Note: the PDK is modified. The flow below ran on IHP SG13G2 with a modified .lib file, in which the cells' delays, pin capacitances and power were randomly rescaled. The results are therefore not those of the original IHP SG13G2. The other PDK files (.lef, .gds, wire RC) are unchanged.

`src/rtl/pipe_ctrl_pkg.sv`:
```
// Shared definitions for the pipeline sequencer.
//   seq_state_t          : sequencer FSM state encoding (RUN, DRAIN, HALTED)
//   DEFAULT_DRAIN_CYCLES : cycles for the halt instruction to go from leaving OF to retiring from RW
//   NOP_INSN             : instruction word the stage latches load when a bubble is inserted
package pipe_ctrl_pkg;

  typedef enum logic [1:0] {
    RUN    = 2'd0,
    DRAIN  = 2'd1,
    HALTED = 2'd2
  } seq_state_t;

  localparam int DEFAULT_DRAIN_CYCLES = 3;

  // opcode 01101 with all operand fields zero
  localparam logic [31:0] NOP_INSN = 32'h6800_0000;

endpackage

```
`src/rtl/sat_counter.sv`:
```
// Saturating up-counter used for the pipeline performance counters.
//   clk    : clock, rising edge
//   rst_n  : asynchronous active-low reset, clears the count
//   clear  : synchronous clear
//   inc    : add one this cycle (ignored once the count is all ones)
//   count  : current count value
module sat_counter #(
  parameter int CNT_W = 32
) (
  input  logic             clk,
  input  logic             rst_n,
  input  logic             clear,
  input  logic             inc,
  output logic [CNT_W-1:0] count
);

  localparam logic [CNT_W-1:0] ONE = {{(CNT_W-1){1'b0}}, 1'b1};

  function automatic logic [CNT_W-1:0] sat_inc(input logic [CNT_W-1:0] v);
    return (&v) ? v : v + ONE;
  endfunction

  always_ff @(posedge clk or negedge rst_n) begin
    if (!rst_n) begin
      count <= '0;
    end else if (clear) begin
      count <= '0;
    end else if (inc) begin
      count <= sat_inc(count);
    end
  end

endmodule

```
`src/rtl/pipeline_sequencer.sv`:
```
// Central stall/flush/halt controller for the IF-OF-EX-MA-RW pipeline.
//   clk                : clock, rising edge
//   reset              : asynchronous active-low reset
//   is_Branch_Taken    : branch resolved taken in EX
//   isDataInterLock    : load-use hazard on the instruction in OF
//   isLastInstruction  : halt instruction present in OF
//   mem_busy           : MA access outstanding, freeze the pipeline
//   pc_en, pc_sel_branch               : PC load enable and branch-target select
//   if_of_en, of_ex_en, ex_ma_en, ma_rw_en : pipeline latch enables
//   of_bubble, ex_bubble               : load a NOP into IF/OF resp. OF/EX
//   halted                             : pipeline drained after halt, sticky
//   cycle_count, stall_count, flush_count : saturating performance counters
// Control outputs are combinational from the registered state and the inputs.
module pipeline_sequencer
  import pipe_ctrl_pkg::*;
#(
  parameter int DRAIN_CYCLES = DEFAULT_DRAIN_CYCLES,
  parameter int CNT_W        = 32
) (
  input  logic             clk,
  input  logic             reset,
  input  logic             is_Branch_Taken,
  input  logic             isDataInterLock,
  input  logic             isLastInstruction,
  input  logic             mem_busy,
  output logic             pc_en,
  output logic             pc_sel_branch,
  output logic             if_of_en,
  output logic             of_ex_en,
  output logic             ex_ma_en,
  output logic             ma_rw_en,
  output logic             of_bubble,
  output logic             ex_bubble,
  output logic             halted,
  output logic [CNT_W-1:0] cycle_count,
  output logic [CNT_W-1:0] stall_count,
  output logic [CNT_W-1:0] flush_count
);

  localparam int DW = (DRAIN_CYCLES > 1) ? $clog2(DRAIN_CYCLES) : 1;
  localparam logic [DW-1:0] DRAIN_LOAD = DW'(DRAIN_CYCLES - 1);
  localparam logic [DW-1:0] DRAIN_ONE  = DW'(1);

  seq_state_t    state_p1;
  logic [DW-1:0] drain_cnt_p1;

  logic halt_accept;
  logic cycle_inc;
  logic stall_inc;
  logic flush_inc;

  always_comb begin
    pc_en         = 1'b0;
    pc_sel_branch = 1'b0;
    if_of_en      = 1'b0;
    of_ex_en      = 1'b0;
    ex_ma_en      = 1'b0;
    ma_rw_en      = 1'b0;
    of_bubble     = 1'b0;
    ex_bubble     = 1'b0;
    halted        = 1'b0;
    halt_accept   = 1'b0;
    cycle_inc     = 1'b0;
    stall_inc     = 1'b0;
    flush_inc     = 1'b0;
    case (state_p1)
      RUN: begin
        cycle_inc = 1'b1;
        if (mem_busy) begin
          // full freeze; stages keep presenting their hazards until it lifts
          stall_inc = 1'b1;
        end else if (is_Branch_Taken) begin
          // wrong-path instructions in OF and EX are squashed, including a halt
          pc_en         = 1'b1;
          pc_sel_branch = 1'b1;
          if_of_en      = 1'b1;
          of_ex_en      = 1'b1;
          ex_ma_en      = 1'b1;
          ma_rw_en      = 1'b1;
          of_bubble     = 1'b1;
          ex_bubble     = 1'b1;
          flush_inc     = 1'b1;
        end else if (isDataInterLock) begin
          // hold IF and OF, send a bubble down into EX
          of_ex_en  = 1'b1;
          ex_ma_en  = 1'b1;
          ma_rw_en  = 1'b1;
          ex_bubble = 1'b1;
          stall_inc = 1'b1;
        end else begin
          pc_en       = 1'b1;
          if_of_en    = 1'b1;
          of_ex_en    = 1'b1;
          ex_ma_en    = 1'b1;
          ma_rw_en    = 1'b1;
          halt_accept = isLastInstruction;
        end
      end
      DRAIN: begin
        cycle_inc = 1'b1;
        if (mem_busy) begin
          stall_inc = 1'b1;
        end else begin
          // keep feeding NOPs behind the halt while it retires
          if_of_en  = 1'b1;
          of_ex_en  = 1'b1;
          ex_ma_en  = 1'b1;
          ma_rw_en  = 1'b1;
          of_bubble = 1'b1;
        end
      end
      HALTED: begin
        halted = 1'b1;
      end
      default: ;
    endcase
  end

  // state register: control only
  always_ff @(posedge clk or negedge reset) begin
    if (!reset) begin
      state_p1     <= RUN;
      drain_cnt_p1 <= '0;
    end else begin
      case (state_p1)
        RUN: begin
          if (halt_accept) begin
            state_p1     <= DRAIN;
            drain_cnt_p1 <= DRAIN_LOAD;
          end
        end
        DRAIN: begin
          if (!mem_busy) begin
            if (drain_cnt_p1 == '0) begin
              state_p1 <= HALTED;
            end else begin
              drain_cnt_p1 <= drain_cnt_p1 - DRAIN_ONE;
            end
          end
        end
        HALTED: ;
        default: state_p1 <= RUN;
      endcase
    end
  end

  sat_counter #(.CNT_W(CNT_W)) u_cycle_cnt (
    .clk   (clk),
    .rst_n (reset),
    .clear (1'b0),
    .inc   (cycle_inc),
    .count (cycle_count)
  );

  sat_counter #(.CNT_W(CNT_W)) u_stall_cnt (
    .clk   (clk),
    .rst_n (reset),
    .clear (1'b0),
    .inc   (stall_inc),
    .count (stall_count)
  );

  sat_counter #(.CNT_W(CNT_W)) u_flush_cnt (
    .clk   (clk),
    .rst_n (reset),
    .clear (1'b0),
    .inc   (flush_inc),
    .count (flush_count)
  );

endmodule

```
`config.mk`:
```
export PLATFORM = ihp-sg13g2
export DESIGN_NAME = pipeline_sequencer
export DESIGN_NICKNAME = d
export VERILOG_FILES = /design/src/rtl/pipe_ctrl_pkg.sv /design/src/rtl/sat_counter.sv /design/src/rtl/pipeline_sequencer.sv
export SDC_FILE = /design/constraint.sdc
export NUM_CORES = 1
export LEC_CHECK = 0
export ABC_AREA = 1
export BUFFER_PORTS_ARGS = -buffer_cell sg13g2_buf_4
export CAP_MARGIN = 30
export CORE_MARGIN = 25
export CORE_UTILIZATION = 45
export CTS_BUF_LIST = sg13g2_buf_4
export DETAILED_ROUTE_END_ITERATION = 10
export LIB_FILES = /design/modified/sg13g2_stdcell_typ_1p20V_25C.lib
export PLACE_DENSITY = 0.7
export SYNTH_ARGS = -nofsm -noshare
export SYNTH_HDL_FRONTEND = slang
export SYNTH_SLANG_ARGS = --single-unit
export TNS_END_PERCENT = 50
```
`constraint.sdc`:
```
create_clock -name clk -period 5.2 [get_ports clk]
set_clock_uncertainty 0.15 [all_clocks]
set_input_delay 0.26 -clock clk [delete_from_list [all_inputs] [get_ports clk]]
set_output_delay 0.26 -clock clk [all_outputs]
set_load 0.1 [all_outputs]
```
`ihp-sg13g2_excerpts/config.mk`:
```
# Some lines of ihp-sg13g2/config.mk
# The design's config.mk overrides what is set with ?=.
export DONT_USE_CELLS += \
sg13g2_lgcp_1 \
sg13g2_sighold \
sg13g2_slgcp_1 \
sg13g2_dfrbp_2
export IO_PLACER_V ?= Metal2
export IO_PLACER_H ?= Metal3
export CORE_MARGIN ?= 17.5
export PLACE_DENSITY ?= 0.65
export MIN_ROUTING_LAYER    ?= Metal2
export MAX_ROUTING_LAYER    ?= Metal5
```
`ihp-sg13g2_excerpts/tech.lef`:
```
# Some lines of ihp-sg13g2/lef/sg13g2_tech.lef
LAYER Metal2
  TYPE ROUTING ;
  DIRECTION VERTICAL ;
  PITCH 0.48 ;
  WIDTH 0.20 ;
END Metal2
LAYER Metal3
  TYPE ROUTING ;
  DIRECTION HORIZONTAL ;
  PITCH 0.42 ;
  WIDTH 0.20 ;
END Metal3
LAYER Metal4
  TYPE ROUTING ;
  DIRECTION VERTICAL ;
  PITCH 0.48 ;
  WIDTH 0.20 ;
END Metal4
LAYER Metal5
  TYPE ROUTING ;
  DIRECTION HORIZONTAL ;
  PITCH 0.42 ;
  WIDTH 0.20 ;
END Metal5
# Some lines of ihp-sg13g2/lef/sg13g2_stdcell.lef
SITE CoreSite
  CLASS CORE ;
  SIZE 0.48 BY 3.78 ;
END CoreSite
```
`ihp-sg13g2_excerpts/setRC.tcl`:
```
# Some lines of ihp-sg13g2/setRC.tcl
# Resistance in kohm and capacitance in pF, per um of wire. Final timing uses extracted values instead.
set_layer_rc -layer Metal2 -resistance 2.53519E-03 -capacitance 1.69121E-04
set_layer_rc -layer Metal3 -resistance 1.54329E-03 -capacitance 1.82832E-04
set_layer_rc -layer Metal4 -resistance 6.31424E-04 -capacitance 1.66454E-04
set_layer_rc -layer Metal5 -resistance 6.84051E-04 -capacitance 8.57431E-05
set_wire_rc -signal -resistance 2.07259E-03 -capacitance 1.73072E-04
set_wire_rc -clock -resistance 2.48603E-03 -capacitance 1.44812E-04
```
`ihp-sg13g2_excerpts/modified/cells.lib`:
```
/* modified .lib (not the original values) */
/* Excerpt of the modified library that the flow read. Cells: for some kinds of gate, the type with
   the most total area after synthesis of the first run. It also covers part of the worst setup path
   after synthesis of the first run. Some of that path's arcs have their delay table, with only the
   index points near the path's slews and loads. Further tables are examples, with their first few
   index points only. Other cells, attributes and tables are omitted. */
/* /design/modified/sg13g2_stdcell_typ_1p20V_25C.lib (modified) */
library (sg13g2_stdcell_typ_1p20V_25C) {
  delay_model : table_lookup;
  capacitive_load_unit (1,pf);
  leakage_power_unit : "1pW";
  time_unit : "1ns";
  voltage_unit : "1V";
  nom_voltage : 1.2;
  power_lut_template (POWER_7x7ds1) {
    variable_1 : input_transition_time;
    variable_2 : total_output_net_capacitance;
  }
  lu_table_template (TIMING_DELAY_7x7ds1) {
    variable_1 : input_net_transition;
    variable_2 : total_output_net_capacitance;
  }
  power_lut_template (passive_POWER_7x1ds1) {
    variable_1 : input_transition_time;
  }
  cell (sg13g2_a21oi_1) {
    area : 9.072;
    cell_leakage_power : 222.085;
    pin (Y) {
      direction : "output";
      function : "!((A1*A2)+B1)";
      max_capacitance : 0.3;
      timing () {
        related_pin : "A1";
        timing_sense : negative_unate;
        timing_type : combinational;
        cell_rise (TIMING_DELAY_7x7ds1) {
          index_1 ("0.0186, 0.0966, 0.174");
          index_2 ("0.001, 0.0234");
          values ( \
            "0.0483175, 0.184064", \
            "0.0748272, 0.217497", \
            "0.0893387, 0.245606" \
          );
        }
      }
    }
    pin (A1) {
      direction : "input";
      capacitance : 0.00325503;
      rise_capacitance : 0.00322479;
      fall_capacitance : 0.00328527;
    }
    pin (A2) {
      direction : "input";
      capacitance : 0.00329345;
      rise_capacitance : 0.00334349;
      fall_capacitance : 0.00324341;
    }
    pin (B1) {
      direction : "input";
      capacitance : 0.00310855;
      rise_capacitance : 0.0031847;
      fall_capacitance : 0.00303241;
    }
  }
  cell (sg13g2_and3_1) {
    area : 12.7008;
    cell_leakage_power : 309.457;
    pin (X) {
      direction : "output";
      function : "(A*B*C)";
      max_capacitance : 0.3;
      timing () {
        related_pin : "A";
        timing_sense : positive_unate;
        timing_type : combinational;
        cell_rise (TIMING_DELAY_7x7ds1) {
          index_1 ("0.0186, 0.0966, 0.174");
          index_2 ("0.001, 0.0234");
          values ( \
            "0.0800114, 0.147302", \
            "0.108313, 0.176058", \
            "0.128916, 0.198027" \
          );
        }
      }
    }
    pin (A) {
      direction : "input";
      capacitance : 0.00311894;
      rise_capacitance : 0.00311018;
      fall_capacitance : 0.00312768;
    }
    pin (B) {
      direction : "input";
      capacitance : 0.00309272;
      rise_capacitance : 0.00314453;
      fall_capacitance : 0.00304092;
    }
    pin (C) {
      direction : "input";
      capacitance : 0.00310265;
      rise_capacitance : 0.00316923;
      fall_capacitance : 0.00303607;
    }
  }
  cell (sg13g2_buf_8) {
    area : 23.5872;
    cell_leakage_power : 1343.82;
    pin (X) {
      direction : "output";
      function : "A";
      max_capacitance : 2.4;
      timing () {
        related_pin : "A";
        timing_sense : positive_unate;
        timing_type : combinational;
        cell_fall (TIMING_DELAY_7x7ds1) {
          index_1 ("0.0186, 0.0966, 0.174");
          index_2 ("0.001, 0.1872, 0.312");
          values ( \
            "0.0573671, 0.117011, 0.149515", \
            "0.0911802, 0.151925, 0.184483", \
            "0.113693, 0.176407, 0.208979" \
          );
        }
      }
    }
    pin (A) {
      direction : "input";
      capacitance : 0.00890841;
      rise_capacitance : 0.0090572;
      fall_capacitance : 0.00875963;
    }
  }
  cell (sg13g2_dfrbpq_1) {
    area : 48.9888;
    cell_leakage_power : 1199.71;
    pin (Q) {
      direction : "output";
      function : "IQ";
      max_capacitance : 0.3;
      timing () {
        related_pin : "CLK";
        timing_sense : non_unate;
        timing_type : rising_edge;
        cell_rise (TIMING_DELAY_7x7ds1) {
          index_1 ("0.0186, 0.0966, 0.174");
          index_2 ("0.108, 0.18, 0.3");
          values ( \
            "0.552104, 0.793108, 1.1946", \
            "0.598063, 0.839221, 1.2415", \
            "0.628905, 0.869967, 1.27392" \
          );
        }
      }
    }
    pin (CLK) {
      direction : "input";
      capacitance : 0.00332362;
      rise_capacitance : 0.00356322;
      fall_capacitance : 0.00304408;
      internal_power () {
        rise_power (passive_POWER_7x1ds1) {
          index_1 ("0.0186, 0.0966, 0.174");
          values ( \
            "0.0166807, 0.0160974, 0.0161372" \
          );
        }
      }
    }
    pin (D) {
      direction : "input";
      capacitance : 0.00170354;
      rise_capacitance : 0.00169144;
      fall_capacitance : 0.00171566;
    }
    pin (RESET_B) {
      direction : "input";
      capacitance : 0.00610399;
      rise_capacitance : 0.00611591;
      fall_capacitance : 0.00609406;
    }
    ff (IQ,IQN) {
      clear : "RESET_B'";
      clocked_on : "CLK";
      next_state : "D";
    }
  }
  cell (sg13g2_inv_1) {
    area : 5.4432;
    cell_leakage_power : 84.4243;
    pin (Y) {
      direction : "output";
      function : "!(A)";
      max_capacitance : 0.3;
      timing () {
        related_pin : "A";
        timing_sense : negative_unate;
        timing_type : combinational;
        cell_fall (TIMING_DELAY_7x7ds1) {
          index_1 ("0.0186, 0.0966");
          index_2 ("0.001, 0.0234");
          values ( \
            "0.0167024, 0.0606045", \
            "0.0333347, 0.098994" \
          );
        }
      }
      internal_power () {
        related_pin : "A";
        rise_power (POWER_7x7ds1) {
          index_1 ("0.0186, 0.0966, 0.174");
          index_2 ("0.001, 0.0234, 0.039");
          values ( \
            "0.0019587, 0.00251876, 0.00251106", \
            "0.00195812, 0.002207, 0.00230589", \
            "0.00219481, 0.00213514, 0.00219488" \
          );
        }
      }
    }
    pin (A) {
      direction : "input";
      capacitance : 0.00367034;
      rise_capacitance : 0.00373658;
      fall_capacitance : 0.00360411;
    }
  }
  cell (sg13g2_nand2_1) {
    area : 7.2576;
    cell_leakage_power : 148.679;
    pin (Y) {
      direction : "output";
      function : "!(A*B)";
      max_capacitance : 0.3;
    }
    pin (A) {
      direction : "input";
      capacitance : 0.00308795;
      rise_capacitance : 0.00313257;
      fall_capacitance : 0.00304332;
    }
    pin (B) {
      direction : "input";
      capacitance : 0.00318659;
      rise_capacitance : 0.00331275;
      fall_capacitance : 0.00306041;
    }
  }
  cell (sg13g2_nand2_2) {
    area : 10.8864;
    pin (Y) {
      direction : "output";
      function : "!(A*B)";
      max_capacitance : 0.6;
      timing () {
        related_pin : "A";
        timing_sense : negative_unate;
        timing_type : combinational;
        cell_fall (TIMING_DELAY_7x7ds1) {
          index_1 ("0.0186, 0.0966, 0.174, 0.3294, 0.6408, 1.263");
          index_2 ("0.001, 0.0468, 0.078");
          values ( \
            "0.0344212, 0.159324, 0.241781", \
            "0.0603436, 0.210657, 0.294117", \
            "0.0749697, 0.255245, 0.343825", \
            "0.094656, 0.325397, 0.428947", \
            "0.123183, 0.429946, 0.561394", \
            "0.163387, 0.580262, 0.752824" \
          );
        }
      }
    }
    pin (A) {
      direction : "input";
      capacitance : 0.00598303;
      rise_capacitance : 0.00608212;
      fall_capacitance : 0.00588396;
    }
    pin (B) {
      direction : "input";
      capacitance : 0.00611305;
      rise_capacitance : 0.00636897;
      fall_capacitance : 0.00585713;
    }
  }
  cell (sg13g2_nor2_1) {
    area : 7.2576;
    cell_leakage_power : 152.579;
    pin (Y) {
      direction : "output";
      function : "!(A+B)";
      max_capacitance : 0.3;
      timing () {
        related_pin : "B";
        timing_sense : negative_unate;
        timing_type : combinational;
        cell_fall (TIMING_DELAY_7x7ds1) {
          index_1 ("0.0186, 0.0966, 0.174");
          index_2 ("0.001, 0.0234");
          values ( \
            "0.0157959, 0.0530932", \
            "0.0311015, 0.0862423", \
            "0.0392714, 0.110993" \
          );
        }
      }
      internal_power () {
        related_pin : "B";
        rise_power (POWER_7x7ds1) {
          index_1 ("0.0186, 0.0966, 0.174");
          index_2 ("0.001, 0.0234, 0.039");
          values ( \
            "0.00337084, 0.00400132, 0.0040051", \
            "0.00324495, 0.00361909, 0.00367269", \
            "0.00347749, 0.00358571, 0.00361444" \
          );
        }
      }
    }
    pin (A) {
      direction : "input";
      capacitance : 0.00297987;
      rise_capacitance : 0.00295194;
      fall_capacitance : 0.0030078;
    }
    pin (B) {
      direction : "input";
      capacitance : 0.00286068;
      rise_capacitance : 0.00293291;
      fall_capacitance : 0.00278843;
    }
  }
  cell (sg13g2_o21ai_1) {
    area : 9.072;
    cell_leakage_power : 271.01;
    pin (Y) {
      direction : "output";
      function : "!((A1+A2)*B1)";
      max_capacitance : 0.3;
      timing () {
        related_pin : "A1";
        timing_sense : negative_unate;
        timing_type : combinational;
        cell_rise (TIMING_DELAY_7x7ds1) {
          index_1 ("0.0186, 0.0966");
          index_2 ("0.001, 0.0234");
          values ( \
            "0.0588205, 0.196792", \
            "0.0839065, 0.225308" \
          );
        }
      }
    }
    pin (A1) {
      direction : "input";
      capacitance : 0.00357384;
      rise_capacitance : 0.00367203;
      fall_capacitance : 0.00347566;
    }
    pin (A2) {
      direction : "input";
      capacitance : 0.00354104;
      rise_capacitance : 0.00373919;
      fall_capacitance : 0.00334288;
    }
    pin (B1) {
      direction : "input";
      capacitance : 0.00340221;
      rise_capacitance : 0.0034976;
      fall_capacitance : 0.00330682;
    }
  }
  cell (sg13g2_xnor2_1) {
    area : 14.5152;
    cell_leakage_power : 432.383;
    pin (Y) {
      direction : "output";
      function : "!(A^B)";
      max_capacitance : 0.3;
      timing () {
        related_pin : "A";
        timing_sense : non_unate;
        timing_type : combinational;
        cell_rise (TIMING_DELAY_7x7ds1) {
          index_1 ("0.0186, 0.0966, 0.174");
          index_2 ("0.001, 0.0234, 0.039");
          values ( \
            "0.0614676, 0.210649, 0.312272", \
            "0.0925897, 0.246999, 0.349033", \
            "0.111923, 0.278395, 0.381311" \
          );
        }
      }
    }
    pin (A) {
      direction : "input";
      capacitance : 0.00550935;
      rise_capacitance : 0.00554188;
      fall_capacitance : 0.00547683;
    }
    pin (B) {
      direction : "input";
      capacitance : 0.00498654;
      rise_capacitance : 0.00500742;
      fall_capacitance : 0.00496567;
    }
  }
}
```
Results with the modified .lib:
Word level (Yosys, flattened, before mapping):

Cells that the tools add are included.
W data, S select, Z words.

* output and inout port bits: 105
* input bits: 6
* flip-flop bits (word level): 100

* $add $sub $neg: 4
* equality and inequality tests: 6
* reduce and logical (&&, ||, !) cells: 12
* bitwise gates (word level): 4
* multiplexer cells: 33

Operator list (number)
* $add A32 B1 Y32 const B: 3
* $reduce_and A32 Y1: 3
* $mux W1: 22
* $mux W2: 6
* $ne A2 B2 Y1 const B: 4
* $reduce_and A4 Y1: 2
* $pmux W1 S2: 3
* $pmux W2 S3: 1
* $reduce_and A2 Y1: 3
* $logic_not A2 Y1: 2
* $not A1 Y1: 4
* $pmux W2 S2: 1
* $eq A2 B1 Y1 const B: 1
* $eq A2 B2 Y1 const B: 1
* $reduce_bool A2 Y1: 1
* $reduce_or A2 Y1: 1
* $sub A2 B1 Y2 const B: 1

Longest topological paths before layout:

Gate-level depths: netlist of the first run.

* depth in word-level cells: 6
* depth in mapped cells: 28
* gate-level depth less buffers: 27

Modules after synthesis:

Synthesis of the first run repeated with hierarchy kept, for this count alone.

* cells, all modules: 899
* area total of the unflattened synthesis: 11459.8 um2

By module, submodules not included
* sat_counter (u_cycle_cnt ...): cells an instance 279, instances 2, seq. area each 1567.6 um2, area each 3605.2 um2
* sat_counter (u_stall_cnt): cells an instance 284, instances 1, seq. area each 1567.6 um2, area each 3628.8 um2
* pipeline_sequencer: cells an instance 57, instances 1, seq. area each 196.0 um2, area each 620.5 um2

Worst setup path before layout of the first run:

OpenSTA, ideal clock, no wires.

* kind: register to register
* start point: register u_cycle_cnt.count[0]
* end point: register u_cycle_cnt.count[24]
* required time: 4.908 ns
* stages on the path, launching flop included: 28
* path slack: 2.308 ns
* arrival: 2.601 ns
* library setup time: 0.142 ns
* buffers on the path: 2
* cells stage by stage: dfrbpq_1 -> nand2_2 -> nor2_2 -> inv_1 -> nor3_2 -> nand2_2 -> nor3_2 -> nand2_2 -> nor3_2 -> inv_2 -> nor4_2 -> inv_2 -> nor4_2 -> inv_2 -> nor4_2 -> inv_2 -> nor4_2 -> nand2_2 -> nor3_2 -> inv_2 -> nor2_2 -> inv_2 -> nor3_2 -> nor2_1 -> buf_4 -> buf_8 -> nor2_1 -> nor2_1

* cells in the longest elaborated chain, start to end: 3
* elaborated cells on any way between the ends: 4

RTL lines
* start, declared: line sat_counter.sv:14 `output logic [CNT_W-1:0] count`
* start signal, assigned: line sat_counter.sv:29 `count <= sat_inc(count);`
* branches (longest 3 deep; another with $add A32 B1 Y32)

Parallel ways; which one is timed is not known.
A chain may end at the register's enable or synchronous reset.

Worst setup path after layout of the first run:

* start point: register u_cycle_cnt.count[0]
* end point: register u_cycle_cnt.count[6]

Same word-level chain as after synthesis.

Use of the excerpt's cells after synthesis of the first run:

Instances and area
* dfrbpq_1: number 100, area 4898.9 um2
* nor2_1: number 318, area 2307.9 um2
* inv_1: number 138, area 751.2 um2
* buf_8: number 7, area 165.1 um2
* nand2_1: number 22, area 159.7 um2
* xnor2_1: number 11, area 159.7 um2
* a21oi_1: number 15, area 136.1 um2
* nand2_2: number 6, area 65.3 um2
* and3_1: number 1, area 12.7 um2
* o21ai_1: number 1, area 9.1 um2
* types not in the excerpt (16): number 194, area 2041.1 um2
* all cells: number 813, area 10706.7 um2

Slew, load and delay along the worst setup path after synthesis of the first run:

OpenSTA, ideal clock, no wires.

* kind: register to register
* clock arrival at the launching flip-flop: 0.0000 ns

Arc by arc
* dfrbpq_1: pins CLK to Q, edges rise to rise, input slew 0.0000 ns, fanout 5, output load 0.1185 pF, arc delay 0.5762 ns, output arrival 0.5762 ns
* nand2_2: pins A to Y, edges rise to fall, input slew 0.5861 ns, fanout 2, output load 0.0103 pF, arc delay 0.1778 ns, output arrival 0.7540 ns
* nor2_2: pins B to Y, edges fall to rise, input slew 0.1477 ns, fanout 2, output load 0.0067 pF, arc delay 0.0592 ns, output arrival 0.8132 ns
* inv_1: pins A to Y, edges rise to fall, input slew 0.0485 ns, fanout 2, output load 0.0081 pF, arc delay 0.0396 ns, output arrival 0.8528 ns
* nor3_2: pins C to Y, edges fall to rise, input slew 0.0306 ns, fanout 3, output load 0.0120 pF, arc delay 0.0718 ns, output arrival 0.9246 ns
* nand2_2: pins A to Y, edges rise to fall, input slew 0.0828 ns, fanout 3, output load 0.0139 pF, arc delay 0.0967 ns, output arrival 1.0213 ns
* nor3_2: pins C to Y, edges fall to rise, input slew 0.1438 ns, fanout 3, output load 0.0120 pF, arc delay 0.0948 ns, output arrival 1.1161 ns
* nand2_2: pins A to Y, edges rise to fall, input slew 0.0911 ns, fanout 3, output load 0.0139 pF, arc delay 0.1002 ns, output arrival 1.2164 ns
* nor3_2: pins C to Y, edges fall to rise, input slew 0.1438 ns, fanout 3, output load 0.0133 pF, arc delay 0.0994 ns, output arrival 1.3158 ns
* inv_2: pins A to Y, edges rise to fall, input slew 0.0965 ns, fanout 3, output load 0.0108 pF, arc delay 0.0436 ns, output arrival 1.3594 ns
* nor4_2: pins D to Y, edges fall to rise, input slew 0.0301 ns, fanout 3, output load 0.0133 pF, arc delay 0.1010 ns, output arrival 1.4604 ns
* inv_2: pins A to Y, edges rise to fall, input slew 0.1262 ns, fanout 3, output load 0.0108 pF, arc delay 0.0482 ns, output arrival 1.5087 ns
* [... 4 more ...]
* nor4_2: pins D to Y, edges fall to rise, input slew 0.0339 ns, fanout 3, output load 0.0140 pF, arc delay 0.1052 ns, output arrival 1.9141 ns
* nand2_2: pins A to Y, edges rise to fall, input slew 0.1306 ns, fanout 3, output load 0.0130 pF, arc delay 0.1098 ns, output arrival 2.0239 ns
* nor3_2: pins C to Y, edges fall to rise, input slew 0.1411 ns, fanout 3, output load 0.0133 pF, arc delay 0.0990 ns, output arrival 2.1228 ns
* inv_2: pins A to Y, edges rise to fall, input slew 0.0963 ns, fanout 4, output load 0.0137 pF, arc delay 0.0480 ns, output arrival 2.1708 ns
* nor2_2: pins B to Y, edges fall to rise, input slew 0.0336 ns, fanout 3, output load 0.0136 pF, arc delay 0.0538 ns, output arrival 2.2247 ns
* inv_2: pins A to Y, edges rise to fall, input slew 0.0542 ns, fanout 3, output load 0.0108 pF, arc delay 0.0332 ns, output arrival 2.2579 ns
* nor3_2: pins C to Y, edges fall to rise, input slew 0.0241 ns, fanout 3, output load 0.0148 pF, arc delay 0.0794 ns, output arrival 2.3373 ns
* nor2_1: pins B to Y, edges rise to fall, input slew 0.1021 ns, fanout 2, output load 0.0064 pF, arc delay 0.0452 ns, output arrival 2.3825 ns
* buf_4: pins A to X, edges fall to fall, input slew 0.0307 ns, fanout 10, output load 0.0339 pF, arc delay 0.0829 ns, output arrival 2.4653 ns
* buf_8: pins A to X, edges fall to fall, input slew 0.0369 ns, fanout 10, output load 0.0279 pF, arc delay 0.0740 ns, output arrival 2.5393 ns
* nor2_1: pins B to Y, edges fall to rise, input slew 0.0242 ns, fanout 1, output load 0.0029 pF, arc delay 0.0350 ns, output arrival 2.5743 ns
* nor2_1: pins B to Y, edges rise to fall, input slew 0.0650 ns, fanout 1, output load 0.0017 pF, arc delay 0.0264 ns, output arrival 2.6007 ns

* arrival: 2.6007 ns
* required time: 4.9084 ns
* path slack: 2.3077 ns

Results with the modified .lib:
==> results.json, run 1 <==
{
  "status": "finished with violations",
  "violations": "max-fanout violations",
  "antenna_found_initial": 0,
  "first_pass_iters": 4,
  "stdcell_area_um2": 12590,
  "synth_comb_area_leader": "simple AND/OR/NAND/NOR gates",
  "cts_setup_buffers": 0,
  "setup_viol": 0,
  "wl_per_cell_um": 20.52,
  "drt_drc_violations_left": 0,
  "max_freq_mhz": 311.7,
  "hpwl_um": 16120,
  "startpoint": "u_cycle_cnt.count[0]$_DFFE_PN0P_",
  "ir_worst_vdd_mv": 3.953,
  "via_per_inst": 5.162,
  "powerDensity_nw_per_um2": 302.0,
  "row_count": 40,
  "clkSinkCount": 100,
  "cts_buffer_depth": 2,
  "critPathMostFrequentCell": "inv_2",
  "layout_setup_ws_ns": 1.992,
  "worstPathMaxFanout": 8,
  "synth_xor_area_share_pct": 2.169,
  "ys_seq_area_share_pct": 45.76,
  "gp_congestion": 0.5158,
  "criticalPathCategory": "reg2reg",
  "hold_viol": 0,
  "worst_slew_pin_slew_ns": 0.2459,
  "synthMuxAreaShare_pct": 0,
  "port_buffers": 110,
  "setup_tns_ns": 0,
  "hp-class": "in2async",
  "die-width_um": 204.3,
  "htreeDepth": 4,
  "yosys_warnings": 1,
  "final_net_count": 968,
  "crit_required_ns": 5.19,
  "metal2Wirelength_um": 11020,
  "synth.distinct_cells": 26,
  "grt_pass1_wl_um": 31960,
  "fillerInstances": 1371,
  "synth_compound_area_share_pct": 1.677,
  "pre_cts_slack_ns": 2.039,
  "worst_ep_arrival_time_ns": 3.20,
  "syn_inst": 813,
  "finalCritPeriodShare_pct": 61.70,
  "maxCapViolCount": 0,
  "drt_iter0_markers": 234,
  "core_area_um2": 23220,
  "start_util_pct": 46.10,
  "synth_area_per_cell_um2": 13.17,
  "grt_pass1_vias": 5192,
  "layout-drive-gt1-share_pct": 17.18,
  "cts.clk_slew.worst_paths_ns": 0.05,
  "die_area_um2": 41720,
  "netlist_area_um2": 10710,
  "crit_end": "u_cycle_cnt.count[6]$_DFFE_PN0P_",
  "worst-path-stages": 28,
  "p_leak_nw": 969.7,
  "numCtsBuffers": 17,
  "yosys.area_share.simple_pct": 39.38,
  "endpoint_kind": "flip-flop",
  "path_buf_inv": 11,
  "drv_slew": 0,
  "track_usage_pct": 6.510,
  "ys_ff_latch": 100,
  "place_area_um2": 12280,
  "ctsHoldBuffers": 0,
  "grt_overflow": 0,
  "rsz0062_at_grt": "no",
  "relSlewSlack_pct": 90.19,
  "grt_max_degree": 17,
  "num_vias": 5017,
  "num_io_pins": 111,
  "reg2reg_depth": 28,
  "startpoint_type": "flip-flop",
  "cts_tree": "done",
  "syn_nets": 819,
  "wl_metal4_um": 170,
  "drv_fanout": 1,
  "cts_resized": 0,
  "die-height_um": 204.3,
  "path_delay_family": "simple AND/OR/NAND/NOR gates",
  "wl_um": 19950,
  "r2r_start": "u_cycle_cnt.count[0]$_DFFE_PN0P_",
  "clk_latency_ns": 0.28,
  "min_period_ns": 3.208,
  "wl_metal3_um": 8756,
  "root_buffer": "buf_4",
  "r2r_end": "u_cycle_cnt.count[6]$_DFFE_PN0P_",
  "slowest_delay_ns": 0.31,
  "synthFlopType": "dfrbpq_1",
  "ant_nets": 0,
  "tapCellCount": 0,
  "n_antenna_cell": 0,
  "syn_to_final_growth_pct": 17.62,
  "rrSetupSlack_ns": 1.99,
  "cp_slowest_cell": "dfrbpq_1"
}
layout by cell type (no fill, tap or decap):
master / count
xor2_1: 5
nor3_1: 90
nand2_1: 22
nand2_2: 6
a21oi_1: 15
buf_4: 127
a22oi_1: 2
nor4_2: 13
nand4_1: 1
inv_1: 150
nor4_1: 2
nor3_2: 9
inv_2: 6
nand3_1: 1
and3_1: 1
and2_1: 1
nor2_1: 318
xnor2_1: 11
buf_1: 50
o21ai_1: 1
dfrbpq_1: 100
nor2_2: 6
a21o_1: 1
nor2b_1: 34
routing by layer:
| metal | global-route usage (%) | vias up | part of all wire [%] |
|---|---|---|---|
| Metal3 | 10.62 | 35 | 44 |
| Metal1 | - | 2840 | - |
| Metal2 | 15.99 | 2142 | 55 |
| Metal5 | 0 | - | 0 |
| Metal4 | 0 | 0 | 0.85 |
sequential cells by signal, summed over array words and instances, names as in the netlist:
register	cells
drain_cnt_p1	2
u_flush_cnt.count	32
u_stall_cnt.count	32
state_p1	2
u_cycle_cnt.count	32
report_power, final:
group	switching, mW	internal (mW)
registers	0.146	1.93
clock network	0.195	0.111
logic	1.00	0.421
stage by stage:
stage          power (mW)  instances  utilization [%]  hold WS (ns)
2_1_floorplan       3.194        813                -        0.1869
3_3_place_gp        3.522        943            52.88        0.1764
3_5_place_dp        3.534        943            52.88        0.1799
4_1_cts             3.834        972            54.23       0.02284
5_1_grt             3.956        972            54.23      0.002635
6_report            3.803        972            54.23       0.04331
how the worst min path moves through the flow:
stage	end	cells past startpoint
finish	u_flush_cnt.count[11]$_DFFE_PN0P_	1
detailed placement	u_stall_cnt.count[9]$_DFFE_PN0P_	2
floorplan	drain_cnt_p1[1]$_DFFE_PN0P_	2
CTS	u_flush_cnt.count[11]$_DFFE_PN0P_	1
global placement	u_stall_cnt.count[9]$_DFFE_PN0P_	2
global route	u_flush_cnt.count[12]$_DFFE_PN0P_	1
synth_stat cells, drive strengths merged (2+ instances only):
cell type,instances,area [um2]
xor2,5,72.58
a21oi,15,136.1
xnor2,11,159.7
nor2b,34,308.4
nor2,324,2373
nand2,28,225.0
nor4,15,304.8
buf,30,384.7
inv,144,794.7
a22oi,2,21.70
nor3,99,963.4
dfrbpq,100,4899
final cells by class:
type | count | area (um2) | area share, %
Timing Repair Buffer | 160 | 1960 | 15.56
Multi-Input combinational cell | 539 | 4629 | 36.75
Clock buffer | 17 | 246.8 | 1.959
Inverter | 144 | 794.7 | 6.310
Sequential cell | 100 | 4899 | 38.90
Clock inverter | 12 | 65.32 | 0.5187
kinds of logic after synthesis:
group	Yosys count
AOI/OAI and AO/OA	19
xor gates and xnor gates	16
buffers and inverters	174
DFF	100
and+or+nand+nor	504
Note: power is estimated with default switching activity, not from simulation.
==> run 2, diff against run 1 <==
Settings changed: ABC_AREA 1 to 0, PLACE_DENSITY 0.7 to 0.72.
Clock period 5.2 ns to 3 ns, I/O delays scaled along.
Results with the modified .lib:
==> results.json, run 2 <==
{
  "synthFlopType": "dfrbpq_1",
  "wl_per_cell_um": 28.29,
  "numCtsBuffers": 17,
  "setup_viol": 0,
  "cts_buffer_depth": 2,
  "drt_drc_violations_left": 0,
  "utilization_pct": 55.70,
  "ys_ff_latch": 100,
  "root_buffer": "buf_4",
  "crit_required_ns": 2.96,
  "maxCapViolCount": 0,
  "startpoint_type": "flip-flop",
  "rsz0062_at_grt": "no",
  "power_switching_mw": 1.226,
  "min_period_ns": 1.890,
  "hpwl_um": 14500,
  "worst_ep_arrival_time_ns": 1.85,
  "ys_top_cells_by_area": "dfrbpq_1 54%, xnor2_1 6.8%, nand4_1 3.5%, xor2_1 3.4%, nand3_1 3.2%",
  "grt_overflow": 0,
  "drv_slew": 0,
  "stdcell_area_um2": 10990,
  "grt_pass1_vias": 4163,
  "hp-class": "in2reg",
  "status": "finished with violations",
  "p_clk_share_pct": 11.2,
  "path_cells": "nand4_1 -> nor3_2 -> nand4_1 -> nand3_1 -> xnor2_1",
  "endpoint_kind": "flip-flop",
  "path_delay_family": "simple AND/OR/NAND/NOR gates",
  "synth_area_per_cell_um2": 18.32,
  "grt_pass1_wl_um": 28830,
  "relSlewSlack_pct": 81.47,
  "wl_um": 18190,
  "cp_slowest_cell": "nand4_1",
  "total_power_mw": 4.724,
  "cts_tree": "done",
  "htreeDepth": 4,
  "syn_nets": 499,
  "violations": "max-fanout violations",
  "num_io_pins": 111,
  "antenna_found_initial": 0,
  "syn_to_final_growth_pct": 21.74,
  "setup_tns_ns": 0,
  "synth.distinct_cells": 31,
  "worstPathMaxFanout": 7,
  "start_util_pct": 45.75,
  "max_freq_mhz": 529.0,
  "criticalPathCategory": "reg2reg",
  "die-height_um": 191.7,
  "first_pass_iters": 4,
  "via_per_inst": 6.191,
  "post-synth-top-area-cell": "dfrbpq_1",
  "internal-power_mw": 3.498,
  "die_area_um2": 36730,
  "synth_common_cells": "100 x dfrbpq_1, 42 x xnor2_1, 32 x nand3_1, 32 x nor2_1",
  "wl_metal3_um": 8102,
  "p_comb_share_pct": 22.1,
  "p_sw_share_pct": 25.95,
  "ys_seq_area_share_pct": 54.25,
  "layout-drive-gt1-share_pct": 22.40,
  "core_area_um2": 19740,
  "pwr-share-seq_pct": 66.7,
  "port_buffers": 110,
  "final_net_count": 639,
  "num_vias": 3981,
  "cts.clk_slew.worst_paths_ns": 0.05,
  "row_count": 37,
  "finalCritPeriodShare_pct": 63.01,
  "ant_nets": 0,
  "fillerInstances": 1068,
  "clk_latency_ns": 0.27,
  "reg.largest.list": "u_cycle_cnt.count x32, u_flush_cnt.count x32, u_stall_cnt.count x32",
  "slowest_delay_ns": 0.40,
  "syn_inst": 493,
  "drt_iter0_markers": 268,
  "n_antenna_cell": 0,
  "hold_viol": 0,
  "synth_most_common_cell": "dfrbpq_1",
  "place_area_um2": 10600,
  "die-width_um": 191.7,
  "powerDensity_nw_per_um2": 429.7,
  "track_usage_pct": 6.787,
  "ir_worst_vdd_mv": 6.282,
  "grt_max_degree": 17,
  "synth_top_area_share_pct": 54.25,
  "yosys_warnings": 1,
  "gp_congestion": 0.5503,
  "tapCellCount": 0,
  "layout_common_cells": "127 x buf_4, 100 x dfrbpq_1, 42 x xnor2_1",
  "worst_slew_pin_slew_ns": 0.4646,
  "drv_fanout": 1,
  "wl_metal4_um": 328,
  "clkSinkCount": 100,
  "p_leak_nw": 844.1,
  "holdWs_ns": 0.09326,
  "layout_commonest_cell": "buf_4",
  "critPathMostFrequentCell": "nand4_1",
  "path_buf_inv": 0,
  "metal2Wirelength_um": 9761,
  "netlist_area_um2": 9030
}
## run 2: changes by cell type in the layout (fill, tap and decap cells not counted), sizes merged, moves of 10 or more
cell,before,now
a21oi,15,31
and2,1,17
and3,1,11
and4,0,14
buf,177,149
inv,156,39
nand3,1,32
nand4,1,29
nor2,324,32
nor2b,34,7
nor3,99,28
o21ai,1,11
xnor2,11,42
xor2,5,21
## run 2: stage by stage
step,cells,setup slack [ns]
2_1_floorplan,493,1.031
3_3_place_gp,609,1.197
3_5_place_dp,609,1.123
4_1_cts,643,1.107
5_1_grt,643,0.9124
6_report,643,1.110
## run 2: kinds of logic after synthesis
group | count (synthesis) | share of synthesized area (%)
AO/OA/AOI/OAI | 46 | 4.862
XOR/XNOR | 63 | 10.13
buffers and inverters | 43 | 3.777
flip-flops | 100 | 54.25
multiplexers | 6 | 1.206
AND/OR/NAND/NOR | 235 | 25.78
## run 2: power groups by stage
stage | combinational [mW] | sequential (mW) | clock (mW)
floorplan | 0.366 | 3.60 | 0
global placement | 1.04 | 3.18 | 0
detailed placement | 1.04 | 3.19 | 0
CTS | 1.06 | 3.15 | 0.550
global route | 1.10 | 3.17 | 0.594
finish | 1.04 | 3.15 | 0.528
## run 2: final cells by class
cell class              count  area (um2)  share of cell area [%]
multi-input cells         350        3790                   34.48
flip-flops and latches    100        4899                   44.56
inverters                  27       147.0                   1.337
repair buffers            137        1845                   16.78
clock buffers              17       246.8                   2.245
clock inverters            12       65.32                  0.5942
## run 2: worst min-delay path: cells and delay by family
kind / cells / cell delay, ns
buffers and inverters: 1 / 0.06
AO/OA/AOI/OAI: 1 / 0.06
AND/OR/NAND/NOR: 3 / 0.19
## run 2: what timing repair did
item | in CTS | in global routing
hold endpoints to repair | 7 | 0
setup buffers | 0 | 0
hold buffers | 5 | 0
gates resized for setup | 0 | 0
setup endpoints to repair | 0 | 0
## run 2: path summary, 6_finish.rpt
kind,start,end,slack [ns],depth (start not counted)
max,u_stall_cnt.count[13]$_DFFE_PN0P_,u_stall_cnt.count[2]$_DFFE_PN0P_,1.11,5
min,isDataInterLock,drain_cnt_p1[1]$_DFFE_PN0P_,0.09,5
max reg2reg,u_stall_cnt.count[13]$_DFFE_PN0P_,u_stall_cnt.count[2]$_DFFE_PN0P_,1.11,5
min reg2reg,u_flush_cnt.count[20]$_DFFE_PN0P_,u_flush_cnt.count[20]$_DFFE_PN0P_,0.22,1
max in group asynchronous,reset,u_stall_cnt.count[5]$_DFFE_PN0P_,1.56,6
min in group asynchronous,reset,u_flush_cnt.count[0]$_DFFE_PN0P_,0.31,2
## run 2: routing by layer
layer   vias to the layer above  part of all wire [%]  track usage, %
Metal4                        0                   1.8          0.1464
Metal1                     2093                     -               -
Metal2                     1826                    54           17.11
Metal3                       62                    45           10.62
Metal5                        -                     0               0
==> run 3, diff against run 2 <==
Settings changed: PLACE_DENSITY 0.72 to 0.74.
Clock period 3 ns to 1.59 ns, I/O delays scaled along.
Results with the modified .lib:
==> results.json, run 3 (synthesis gave the netlist of run 2 again) <==
{
  "status": "finished with violations",
  "violations": "max-fanout violations",
  "via_per_inst": 6.013,
  "endpoint_kind": "flip-flop",
  "row_count": 37,
  "grt_max_degree": 17,
  "n_antenna_cell": 0,
  "crit_required_ns": 1.56,
  "grt_pass1_wl_um": 28410,
  "finalCritPeriodShare_pct": 99.87,
  "layout_common_cells": "127 x buf_4, 96 x dfrbpq_2, 60 x buf_1",
  "die_area_um2": 36730,
  "core_area_um2": 19740,
  "syn_to_final_growth_pct": 27.81,
  "startpoint_type": "flip-flop",
  "criticalPathCategory": "reg2reg",
  "drt_drc_violations_left": 0,
  "reg.largest.list": "u_cycle_cnt.count x32, u_flush_cnt.count x32, u_stall_cnt.count x32",
  "min_period_ns": 1.588,
  "drt_iter0_markers": 290,
  "cts_tree": "done",
  "start_util_pct": 45.75,
  "die-height_um": 191.7,
  "worst_slew_pin_slew_ns": 0.2792,
  "tapCellCount": 0,
  "root_buffer": "buf_4",
  "maxCapViolCount": 0,
  "antenna_found_initial": 0,
  "total_power_mw": 9.073,
  "hp-class": "in2reg",
  "relSlewSlack_pct": 88.87,
  "num_vias": 4143,
  "pre_cts_slack_ns": 0.02799,
  "worstPathMaxFanout": 7,
  "setup_viol": 0,
  "layout_commonest_cell": "buf_4",
  "final_net_count": 685,
  "grt_overflow": 0,
  "drv_fanout": 1,
  "p_leak_nw": 832.1,
  "clk_latency_ns": 0.27,
  "utilization_pct": 58.48,
  "numCtsBuffers": 17,
  "cts.clk_slew.worst_paths_ns": 0.05,
  "layout_setup_ws_ns": 0.002069,
  "first_pass_iters": 4,
  "drv_slew": 0,
  "rsz0062_at_grt": "yes",
  "hpwl_um": 14340,
  "setup_tns_ns": 0,
  "wl_per_cell_um": 26.27,
  "die-width_um": 191.7,
  "hold_viol": 0,
  "cts_buffer_depth": 2,
  "ant_nets": 0,
  "clkSinkCount": 100,
  "ir_worst_vdd_mv": 6.004,
  "max_freq_mhz": 629.8,
  "track_usage_pct": 6.722,
  "gp_congestion": 0.5423,
  "htreeDepth": 4,
  "powerDensity_nw_per_um2": 786.1,
  "layout-drive-gt1-share_pct": 36.14,
  "grt_pass1_vias": 4230,
  "worst_ep_arrival_time_ns": 1.55,
  "num_io_pins": 111,
  "wl_um": 18100,
  "port_buffers": 110
}
[run 3: cell count changes in the layout (fill, tap and decap cells not counted), moves of 3 or more]
cell | before | now
nand2_2 | 1 | 6
dfrbpq_2 | 0 | 96
nand2_1 | 30 | 25
dfrbpq_1 | 100 | 4
buf_2 | 4 | 7
buf_1 | 18 | 60
[run 3: final timing paths]
kind / from / endpoint / slack [ns] / depth (start not counted)
hold reg to reg: u_flush_cnt.count[20]$_DFFE_PN0P_ / u_flush_cnt.count[20]$_DFFE_PN0P_ / 0.20 / 1
setup reg to reg: u_stall_cnt.count[2]$_DFFE_PN0P_ / u_stall_cnt.count[16]$_DFFE_PN0P_ / 0.002 / 7
min in group asynchronous: reset / u_cycle_cnt.count[22]$_DFFE_PN0P_ / 0.22 / 2
max in group asynchronous: reset / u_stall_cnt.count[8]$_DFFE_PN0P_ / 0.60 / 4
setup / recovery: u_stall_cnt.count[2]$_DFFE_PN0P_ / u_stall_cnt.count[16]$_DFFE_PN0P_ / 0.002 / 7
hold / removal: isDataInterLock / drain_cnt_p1[1]$_DFFE_PN0P_ / 0.02 / 5
[run 3: power by group]
group | internal, mW | switching [mW]
registers | 5.79 | 0.213
logic | 0.585 | 1.51
clock network | 0.363 | 0.614
[run 3: metrics by stage]
stage | hold slack [ns] | cells | area, um2
after global routing | 0.02565 | 689 | 11540
after global placement | 0.1559 | 628 | 10950
after detailed placement | 0.1556 | 628 | 10950
final | 0.01702 | 689 | 11540
after CTS | 0.005228 | 662 | 11340
after floorplan | 0.04688 | 493 | 9221
[run 3: area by class of cell]
| class | count | area [um2] |
|---|---|---|
| Inverter | 27 | 147.0 |
| Clock buffer | 17 | 246.8 |
| Sequential cell | 100 | 5073 |
| Clock inverter | 12 | 65.32 |
| Timing Repair Buffer | 183 | 2201 |
| Fill cell | 1028 | 8196 |
| Multi-Input combinational cell | 350 | 3808 |
[run 3: repair_timing]
item                       4_1_cts  5_1_grt
hold endpoints to repair         8        0
hold buffers                     5        0
gates resized for setup          0        1
setup endpoints to repair        1       35
pin swaps                        1        9
setup buffers                    0       27
[run 3: critical path: stages (launching register included)]
cell      delay (ns)
dfrbpq_2        0.25
and4_1          0.16
nand4_1         0.20
a221oi_1        0.14
buf_2           0.13
buf_8           0.08
nand4_1         0.16
xnor2_1         0.16
[run 3: per-layer routing]
metal	up-vias	track usage, %	routed length (um)
Metal2	1884	17.15	9823
Metal1	2182	-	-
Metal5	-	0	0
Metal3	77	10.47	7846
Metal4	0	0	430
